$ cat src/rtl/alimentador_rolha.sv
// Cork magazine/feeder controller: tracks stock, requests refills, flags underflow/overfill.
// Optional `define ROLHA_TOTAL_EN adds a 16-bit saturating count of successful withdrawals.
module alimentador_rolha #(
  parameter int WIDTH    = 8,
  parameter int CAPACITY = 200,
  parameter int LOW_MARK = 20
) (
  input  logic             clk,
  input  logic             reset,
  input  logic             ve,
  input  logic             carga,
  input  logic [WIDTH-1:0] qtd_carga,
  output logic             rolha,
  output logic             baixo,
  output logic             pedido,
  output logic [WIDTH-1:0] estoque,
  output logic             erro,
  output logic             excesso
`ifdef ROLHA_TOTAL_EN
  ,
  output logic [15:0]      total
`endif
);

  localparam logic [1:0] VAZIO  = 2'd0;
  localparam logic [1:0] BAIXO  = 2'd1;
  localparam logic [1:0] NORMAL = 2'd2;

  localparam logic [WIDTH:0]   CAP   = (WIDTH+1)'(CAPACITY);
  localparam logic [WIDTH-1:0] LOW_W = WIDTH'(LOW_MARK);
  localparam logic [WIDTH-1:0] ONE_W = WIDTH'(1);

  logic [1:0]       state;
  logic [1:0]       state_next;
  logic [WIDTH:0]   soma_raw;
  logic [WIDTH:0]   soma;
  logic             sat;
  logic             retira;
  logic             under;
  logic [WIDTH-1:0] estoque_next;
  logic             pedido_next;
  logic             erro_next;

  // Load is applied before the withdrawal; one extra bit keeps the sum exact before clamping.
  always_comb begin
    soma_raw = {1'b0, estoque} + (carga ? {1'b0, qtd_carga} : '0);
    sat      = (soma_raw > CAP);
    soma     = sat ? CAP : soma_raw;
    retira   = ve && (soma != '0);
    under    = ve && (soma == '0);

    estoque_next = retira ? (soma[WIDTH-1:0] - ONE_W) : soma[WIDTH-1:0];

    if (estoque_next == '0)
      state_next = VAZIO;
    else if (estoque_next <= LOW_W)
      state_next = BAIXO;
    else
      state_next = NORMAL;

    if (state_next != NORMAL)
      pedido_next = 1'b1;
    else if (carga)
      pedido_next = 1'b0;
    else
      pedido_next = pedido;

    // Underflow wins over a clearing load in the same cycle.
    if (under)
      erro_next = 1'b1;
    else if (carga && (estoque_next != '0))
      erro_next = 1'b0;
    else
      erro_next = erro;
  end

  always_ff @(posedge clk or posedge reset) begin
    if (reset) begin
      estoque <= '0;
      state   <= VAZIO;
      pedido  <= 1'b1;
      erro    <= 1'b0;
      excesso <= 1'b0;
    end else begin
      estoque <= estoque_next;
      state   <= state_next;
      pedido  <= pedido_next;
      erro    <= erro_next;
      excesso <= sat;
    end
  end

`ifdef ROLHA_TOTAL_EN
  always_ff @(posedge clk or posedge reset) begin
    if (reset)
      total <= 16'd0;
    else if (retira && (total != 16'hFFFF))
      total <= total + 16'd1;
  end
`endif

  assign rolha = (state != VAZIO);
  assign baixo = (state != NORMAL);

endmodule

$ cat config.mk
export PLATFORM = asap7
export DESIGN_NAME = alimentador_rolha
export DESIGN_NICKNAME = d
export VERILOG_FILES = /design/src/rtl/alimentador_rolha.sv
export SDC_FILE = /design/constraint.sdc
export NUM_CORES = 1
export LEC_CHECK = 0
export BUFFER_PORTS_ARGS = -buffer_cell BUFx2_ASAP7_75t_R
export CAP_MARGIN = 25
export CORE_MARGIN = 2
export CORE_UTILIZATION = 53
export CORNER = TC
export DETAILED_ROUTE_END_ITERATION = 10
export GPL_TIMING_DRIVEN = 0
export MAX_ROUTING_LAYER = M5
export PLACE_DENSITY = 0.8
export SLEW_MARGIN = 20
export SYNTH_ARGS = -nofsm -noshare
export SYNTH_HDL_FRONTEND = slang
export SYNTH_SLANG_ARGS = --single-unit
$ cat constraint.sdc
# times in ps, capacitances in fF
create_clock -name clk -period 500 [get_ports clk]
set_input_delay 25 -clock clk [delete_from_list [all_inputs] [get_ports clk]]
set_output_delay 25 -clock clk [all_outputs]
set_load 2 [all_outputs]
==> flow_summary.yaml, run 1 <==
timing:
  hold_slack_ps: 5.316
  layout_worst_path_cycle_share_pct: 98.52
  rsz0062_at_grt: "yes"
  drv_slew: 0
  finalSetupViolCount: 0
  fmax_mhz: 2030
  tightest_slew_ps: 112.8
  hold_viol_final: 0
  fin_skew_ps: 3.367
  max_slew_margin_pct: 64.76
  setup_ws_ps: 7.416
  min_period_ps: 492.6
die:
  pin_count: 25
  num_rows: 23
  die_w_um: 10.60
  start_util_pct: 56.88
  die_area_um2: 112.3
  core_um2: 40.58
  dieHeight_um: 10.60
placement:
  hpwl_um: 376.4
  io_buffers: 20
  gp_congestion: 0.5809
  placed_area_um2: 26.40
  post-place-ws_ps: -25.71
synthesis:
  synth_warnings: 1
  ys_types: 38
  netlist_instances: 193
  avgSynthCellArea_um2: 0.1196
  synth-seq-area-share_pct: 21.35
  synth_area_um2: 23.08
  synth_seq_cells: 13
final_layout:
  multiInputGateArea_um2: 16.24
  fin_area_um2: 27.89
  register_area_um2: 4.928
  fill_cells: 248
  drive_gt1_share_pct: 46.89
  area_delta_synth_final_pct: 20.85
  final_nets: 255
  n_antenna_cell: 0
power_and_ir_drop:
  power-per-cell-area_nw_per_um2: 13670
  irDropWorstVdd_uv: 4150
  internal_power_uw: 209.5
  comb_power_share_pct: 79.6
  p_sw_share_pct: 45.05
  pwr-share-clk_pct: 4.7
  leakagePower_nw: 20.92
  p_seq_share_pct: 15.7
  netSwitchingPower_uw: 171.8
drt:
  avgViaCountPerCell: 6.491
  wirelength_um: 487
  dr.pass1.iters: 4
  antenna_left: 0
  via_count: 1863
  wl_per_cell_um: 1.697
  drt-initial-drc-count: 18
  drc: 0
worst_setup_path:
  crit_path_max_fanout: 5
  crit_arrival_ps: 516
  r2r_cells: 16
  worstSetupPathType: "register to register"
  critPathRequiredTime_ps: 523
  start_kind: "register"
  end_kind: "register"
clock_network:
  cts_buffers: 3
  h-tree-depth: 1
  path_clk_slew_ps: 24
  cts_tree: "built"
  clock_latency_ps: 42
  clockRootBuffer: "BUFx2"
  cts_sinks: 13
  clk_path_buf_depth: 2
global_route:
  grt_max_degree: 14
  use_m4_pct: 2.197
  grt_pass1_vias: 1715
  grt_pass1_wl_um: 744
  grt_use_m3_pct: 10.47
  grt_busiest_layer: "M3"
  grt_use_total_pct: 6.488
  gr-usage-m2_pct: 10.33
  grt_overflow: 0
flow_run:
  maxCapViolations: 0
worst_hold_path:
  worstHoldPathType: "primary input to asynchronous set/reset pin"
outcome:
  outcome: "finished clean"
[registers in the layout, summed over array words and instances, names as in the netlist]
signal and flops:
excesso 1, erro 1, estoque 8, pedido 1, state 2
[synth_stat cells]
cell,number,area share [%]
OR4x1,1,0.44
AND2x2,18,6.8
INVx3,1,0.32
FAx1,1,0.88
AO32x1,3,1.5
AO31x2,1,1.0
OA31x2,1,0.95
OAI21x1,8,4.0
OR3x1,5,1.9
AOI21x1,2,1.0
AO22x1,4,2.3
AO33x2,1,0.63
NOR2x1,12,4.5
XNOR2x2,12,8.3
NAND3x1,2,1.4
AOI22x1,1,0.63
AND4x1,6,2.7
AND2x4,1,0.63
BUFx2,7,2.2
NAND2x1,12,4.5
OR2x2,3,1.1
XNOR2x1,1,0.76
DFFASRHQNx1,13,21
AOI221x1,1,0.88
NOR3x1,2,1.4
AO21x1,11,4.2
INVx2,1,0.25
INVx1,22,4.2
OA21x2,13,5.7
TIEHIx1,1,0.19
XOR2x2,1,0.69
BUFx6f,2,1.3
AND3x1,5,1.9
OR5x1,3,1.5
BUFx3,1,0.38
AO22x2,1,0.63
OA211x2,12,6.1
AOI211x1,1,0.76
[power groups by stage]
stage	Sequential, mW	Combinational (mW)	Clock [mW]
finish	0.0597	0.304	0.0179
global route	0.0608	0.316	0.0192
CTS	0.0598	0.285	0.0180
detailed placement	0.0609	0.267	0
global placement	0.0607	0.265	0
floorplan	0.0590	0.232	0
[layout by cell type, fill, tap and decap left out, drive strengths merged, types with 2 or more instances in the layout]
cell type  synthesis  layout
TIEHI              1      13
BUF               10      46
NAND3              2       2
XNOR2             13      13
OA21              13      13
DFFASRHQN         13      13
OR3                5       5
NAND2             12      12
INV               24      24
OR5                3       3
OR2                3       3
AO32               3       3
AND4               6       6
AOI21              2       2
OAI21              8       8
AND3               5       5
AO22               5       5
NOR3               2       2
NOR2              12      12
OA211             12      12
AO21              11      11
AND2              19      19
[per-layer routing]
layer | vias up | routed length [µm]
M7 | - | 0
M6 | 0 | 0
M5 | 0 | 12
M4 | 14 | 43
M3 | 81 | 256
M2 | 1017 | 174
M1 | 751 | -
[per-stage QoR]
| stage | setup TNS, ps | cells | utilization (%) | power (mW) |
|---|---|---|---|---|
| global route | -4.187 | 287 | 68.74 | 0.3964 |
| global placement | -59.92 | 271 | 65.07 | 0.3261 |
| floorplan | 0 | 205 | - | 0.2908 |
| detailed placement | -81.60 | 271 | 65.07 | 0.3281 |
| finish | 0 | 287 | 68.74 | 0.3814 |
| CTS | 0 | 282 | 67.34 | 0.3628 |
[repair_timing]
item	in CTS	in global routing
setup buffers	7	5
pin swaps	4	9
resized for setup	1	3
setup endpoints to repair	4	4
hold buffers	0	0
[final timing paths]
kind	start	to	slack (ps)
max	estoque[0]	state[1]	7
min	reset	excesso	5
max reg2reg	estoque[0]	state[1]	7
min reg2reg	pedido	pedido	69
max in group asynchronous	reset	pedido	440
min in group clk	ve	estoque[0]	25
[worst max-delay path, stage by stage, from the launching register on]
cell,delay (ps)
DFFASRHQNx1,64
INVx1,15
AND3x1,23
FAx1,29
BUFx3,29
AOI22x1,10
OA211x2,42
OA21x2,30
OR3x1,38
AND2x2,26
OAI21x1,13
INVx3,15
OR5x1,46
OA211x2,38
BUFx6f,19
AO31x2,23
NAND2x1,11
[logic make-up (layout without fill, tap and decap cells)]
kind of cell / Yosys count / count (layout) / synth area share, %
flip-flops: 13 / 13 / 21.35
adder cells (fa/ha/maj): 1 / 1 / 0.8844
XOR/XNOR: 14 / 14 / 9.792
AO/OA/AOI/OAI: 60 / 60 / 30.32
AND/OR/NAND/NOR: 70 / 70 / 28.87
other: 1 / 13 / 0.1895
buffers and inverters: 34 / 70 / 8.591
[layout make-up]
type                       count  share of cell area, %
clock buffer                   4                  1.045
timing repair buffer          32                  8.991
tap                           46                  4.809
inverter                      24                  3.921
multi-input combinational    145                  58.23
buffer                        10                  3.293
tie                           13                  2.039
sequential                    13                  17.67
Power figures use the tool's default switching activity.
==> run 2: changes to the inputs <==
--- a/config.mk
+++ b/config.mk
@@ -9,10 +9,10 @@
 export CAP_MARGIN = 25
 export CORE_MARGIN = 2
-export CORE_UTILIZATION = 53
+export CORE_UTILIZATION = 40
 export CORNER = TC
 export DETAILED_ROUTE_END_ITERATION = 10
 export GPL_TIMING_DRIVEN = 0
 export MAX_ROUTING_LAYER = M5
-export PLACE_DENSITY = 0.8
+export PLACE_DENSITY = 0.64
 export SLEW_MARGIN = 20
 export SYNTH_ARGS = -nofsm -noshare
==> constraint.sdc (replaced) <==
# times in ps, capacitances in fF
create_clock -name clk -period 420 [get_ports clk]
set_input_delay 42 -clock clk [delete_from_list [all_inputs] [get_ports clk]]
set_output_delay 42 -clock clk [all_outputs]
set_load 2 [all_outputs]
==> run 2 against run 1 <==
  * The run now ends with setup timing unresolved
  * Clock-buffer cell count is the same
  * Largest cell class unchanged
  * Core utilization decreased by 15 points
  * Sequential cell count unchanged
  * Die area is 20% higher
  * Maximum frequency grew 2.0%
  * Global-route usage down 0.77 points
  * Critical path depth shrank 1
  * Largest power group unchanged
  * Critical endpoint is now erro
==> flow_summary.yaml, run 2 (synthesis results as in run 1) <==
worst_setup_path:
  critPathRequiredTime_ps: 447
  r2r_cells: 15
  start_kind: "register"
  worstSetupPathType: "register to register"
  end_kind: "register"
  rr_endpoint: "erro"
  crit_path_max_fanout: 6
  r2r-start: "estoque[0]"
  crit_arrival_ps: 510
  reg2reg_slack_ps: -63
drt:
  wirelength_um: 492
  via_count: 1864
  dr.pass1.iters: 4
  wl_per_cell_um: 1.651
  avgViaCountPerCell: 6.255
  drc: 0
  antenna_left: 0
  drt-initial-drc-count: 56
final_layout:
  fin_area_um2: 29.29
  multiInputGateArea_um2: 16.56
  largest_register_ff_count: 8
  top_regs: "estoque (8), state (2)"
  area_delta_synth_final_pct: 26.91
  final_cell_mix: "26 x BUFx2, 21 x INVx1, 17 x BUFx3, 16 x AND2x2"
  n_antenna_cell: 0
  fin_cells: 298
  final_nets: 258
  final_common_cell: "BUFx2"
  fill_cells: 333
  drive_gt1_share_pct: 49.18
  register_area_um2: 4.928
  fin_util_pct: 53.53
  regMostFlops: "estoque"
timing:
  max_slew_margin_pct: 62.33
  drv_slew: 0
  fmax_mhz: 2070
  finalSetupViolCount: 9
  fin_skew_ps: 3.322
  setup_ws_ps: -63.14
  min_period_ps: 483.1
  rsz0062_at_grt: "yes"
  hold_viol_final: 0
  layout_worst_path_cycle_share_pct: 115.0
  tightest_slew_ps: 120.6
outcome:
  outcome: "complete, but fails checks"
  violations: "setup timing"
placement:
  placed_area_um2: 27.09
  gp_congestion: 0.5995
  post-place-cells: 279
  hpwl_um: 387.5
  io_buffers: 20
  post-place-ws_ps: -101.5
clock_network:
  clk_path_buf_depth: 2
  clockRootBuffer: "BUFx2"
  h-tree-depth: 1
  clock_latency_ps: 43
  path_clk_slew_ps: 26
  cts_sinks: 13
  cts_buffers: 3
  cts_tree: "built"
global_route:
  grt_pass1_vias: 1749
  grt_use_total_pct: 5.713
  grt_overflow: 0
  grt_max_degree: 14
  grt_pass1_wl_um: 799
die:
  start_util_pct: 42.18
  dieHeight_um: 11.60
  die_area_um2: 134.5
  core_um2: 54.72
  pin_count: 25
  num_rows: 27
  die_w_um: 11.60
flow_run:
  maxCapViolations: 0
power_and_ir_drop:
  irDropWorstVdd_uv: 3603
  leakagePower_nw: 22.83
  power-per-cell-area_nw_per_um2: 16240
worst_hold_path:
  worstHoldPathType: "primary input to asynchronous set/reset pin"
-- run 2: how the worst max path moves through the flow --
stage | to | slack [ps] | start | cells after the start
3_3_place_gp | state[1] | -104 | carga | 15
4_1_cts | erro | -58 | estoque[0] | 15
2_1_floorplan | state[1] | -70 | estoque[0] | 16
6_report | erro | -63 | estoque[0] | 15
5_1_grt | erro | -73 | estoque[0] | 15
3_5_place_dp | state[1] | -101 | carga | 15
-- run 2: cell type report --
type	count	share of cell area, %
Buffer	8	3.833
Tap cell	54	5.376
Tie cell	13	1.941
Timing Repair Buffer	37	10.25
Sequential cell	13	16.82
Clock buffer	4	1.444
Multi-Input combinational cell	145	56.55
Inverter	24	3.783
-- run 2: worst max-delay path, stage by stage (launching register included) --
cell	delay [ps]
DFFASRHQNx1	66
INVx2	13
AND3x4	25
FAx1	29
BUFx3	30
AOI22x1	10
OA211x2	44
OA21x2	30
OR3x1	36
AO21x1	28
BUFx6f	21
OA211x2	34
XNOR2x2	30
AND4x1	29
OA211x2	27
OR3x1	16
-- run 2: timing repair --
item	4_1_cts	5_1_grt
setup buffers	16	1
pin swaps	14	1
hold buffers	0	0
gates resized for setup	4	5
setup endpoints to repair	11	10
-- run 2: power by group --
part,switching [mW],internal (mW)
logic,0.182,0.192
registers,0.0141,0.0571
clock network,0.0128,0.0173
-- run 2: metrics by stage --
stage | hold slack, ps | total power, mW | TNS (ps)
CTS | 22.00 | 0.4606 | -258.6
floorplan | 48.21 | 0.3484 | -336.4
finish | 21.72 | 0.4758 | -285.7
global placement | 70.15 | 0.3932 | -667.9
detailed placement | 71.21 | 0.3939 | -653.7
global route | 23.09 | 0.4957 | -397.4
-- run 2: per-layer routing --
layer | global-route usage [%] | up-vias | wire length (µm)
M1 | - | 757 | -
M2 | 9.786 | 1022 | 195
M3 | 9.036 | 68 | 244
M4 | 1.262 | 17 | 34
M5 | 1.085 | 0 | 18
M6 | - | 0 | 0
M7 | - | - | 0
==> run 3: changes to the inputs <==
Settings changed: PLACE_DENSITY 0.64 to 0.62, REMOVE_ABC_BUFFERS from default to 1.
Clock period 420 ps to 485 ps, I/O delays scaled along.
==> run 3 against run 2 <==
  * The run now ends clean
  * Core utilization down 2.4 points
  * Sequential cell count is the same
  * Sequential power decreased by 14%
  * Cell count decreased by 1.7%
  * Largest power group unchanged
  * Clock-buffer cell count unchanged
  * Global-route usage shrank 0.32 points
  * Critical path depth decreased by 1
  * First-iteration DRC count down 11%
==> flow_summary.yaml, run 3 (synthesis results as in run 1) <==
drt:
  dr.pass1.iters: 3
  avgViaCountPerCell: 6.352
  drt-initial-drc-count: 50
  via_count: 1861
  drc: 0
  route.m3.wl_um: 235
  antenna_left: 0
  wl_per_cell_um: 1.604
  wl_m2_um: 188
  m4_length_um: 29
  wirelength_um: 470
  routed.top_layer: "M5"
clock_network:
  clock_latency_ps: 42
  cts_tree: "built"
  clk_path_buf_depth: 2
  cts_sinks: 13
  cts_buffers: 3
  cts_hold_buf: 0
  clockRootBuffer: "BUFx2"
  h-tree-depth: 1
  path_clk_slew_ps: 26
timing:
  hold_slack_ps: 29.65
  fin_skew_ps: 3.881
  fmax_mhz: 2074
  max_slew_margin_pct: 62.84
  finalSetupViolCount: 0
  min_period_ps: 482.3
  layout_worst_path_cycle_share_pct: 99.43
  hold_viol_final: 0
  drv_slew: 0
  tightest_slew_ps: 118.9
  setup_ws_ps: 2.748
  rsz0062_at_grt: "yes"
worst_setup_path:
  startpoint: "carga"
  crit_arrival_ps: 506
  crit_path_max_fanout: 25
  end_kind: "register"
  cpPeakStageDelay_ps: 46
  r2r-start: "estoque[0]"
  start_kind: "primary input"
  slowest_stage: "BUFx2"
  cp_top_family: "compound AO/OA/AOI/OAI gates"
  critPathRequiredTime_ps: 509
  path_cells: "BUFx2 > AND2x4 > FAx1 > BUFx3 > AOI22x1 > OA211x2 > OA21x2 > OR3x1 > AO21x2 > OA211x2 > XNOR2x2 > AND4x1 > OA211x2 > OR3x1"
  critPathBufInv: 2
  cp_common_cell: "OA211x2"
  worstSetupPathType: "primary input to register"
power_and_ir_drop:
  irDropWorstVdd_uv: 2640
  leakagePower_nw: 20.78
  power-per-cell-area_nw_per_um2: 14100
  p_total_uw: 394.8
global_route:
  grt_pass1_wl_um: 749
  grt_max_degree: 26
  grt_pass1_vias: 1665
  grt_overflow: 0
  grt_use_total_pct: 5.396
final_layout:
  fin_util_pct: 51.16
  fin_cells: 293
  largest_register_ff_count: 8
  final_cell_mix: "28 x BUFx2, 22 x INVx1, 17 x AND2x2, 15 x BUFx3"
  n_antenna_cell: 0
  final_nets: 253
  drive_gt1_share_pct: 47.28
  final_common_cell: "BUFx2"
  area_delta_synth_final_pct: 21.29
  top_regs: "estoque (8), state (2)"
  regMostFlops: "estoque"
placement:
  post-place-cells: 273
  io_buffers: 24
  gp_congestion: 0.6070
  post-place-ws_ps: -98.26
  hpwl_um: 360.6
die:
  die_area_um2: 134.5
  pin_count: 25
  num_rows: 27
  core_um2: 54.72
  dieHeight_um: 11.60
  start_util_pct: 42.18
  die_w_um: 11.60
flow_run:
  maxCapViolations: 0
worst_hold_path:
  worstHoldPathType: "primary input to asynchronous set/reset pin"
outcome:
  outcome: "finished clean"
[run 3: layout make-up]
class	instances	area, µm²
tie cells	13	0.5686
fillers	328	26.73
multi-input cells	145	16.33
inverters	24	1.094
flip-flops and latches	13	4.928
clock buffers	4	0.2916
well taps	54	1.575
repair buffers	40	3.208
[run 3: path summary, 6_finish.rpt]
path,end,slack (ps),cells after the start
worst max-delay path,erro,3,14
worst min-delay path,excesso,30,2
worst max register to register,erro,3,14
worst min register to register,pedido,70,2
max in group asynchronous,pedido,398,2
min in group clk,estoque[0],47,3
[run 3: metrics by stage]
step | area (µm²) | setup TNS (ps)
floorplan | 22.72 | -60.63
global placement | 26.04 | -436.1
detailed placement | 26.04 | -440.4
CTS | 27.50 | 0
global route | 27.99 | -35.39
finish | 27.99 | 0
[run 3: repair_timing]
item	4_1_cts	5_1_grt
cloned	1	0
endpoints found under the setup margin	5	4
setup buffers	11	4
gates resized for setup	3	3
pin swaps	6	13
[run 3: report_power, final]
group | internal [mW] | total (mW) | leakage, nW | switching [mW]
logic | 0.161 | 0.315 | 18.3 | 0.154
clock network | 0.00837 | 0.0187 | 0.273 | 0.0104
registers | 0.0495 | 0.0612 | 2.25 | 0.0117
[run 3: routing by layer]
metal,vias to the layer above,GRT usage (%)
M1,747,-
M2,1017,9.284
M3,77,8.405
M4,20,1.321
M5,0,1.025
M6,0,-
M7,-,-
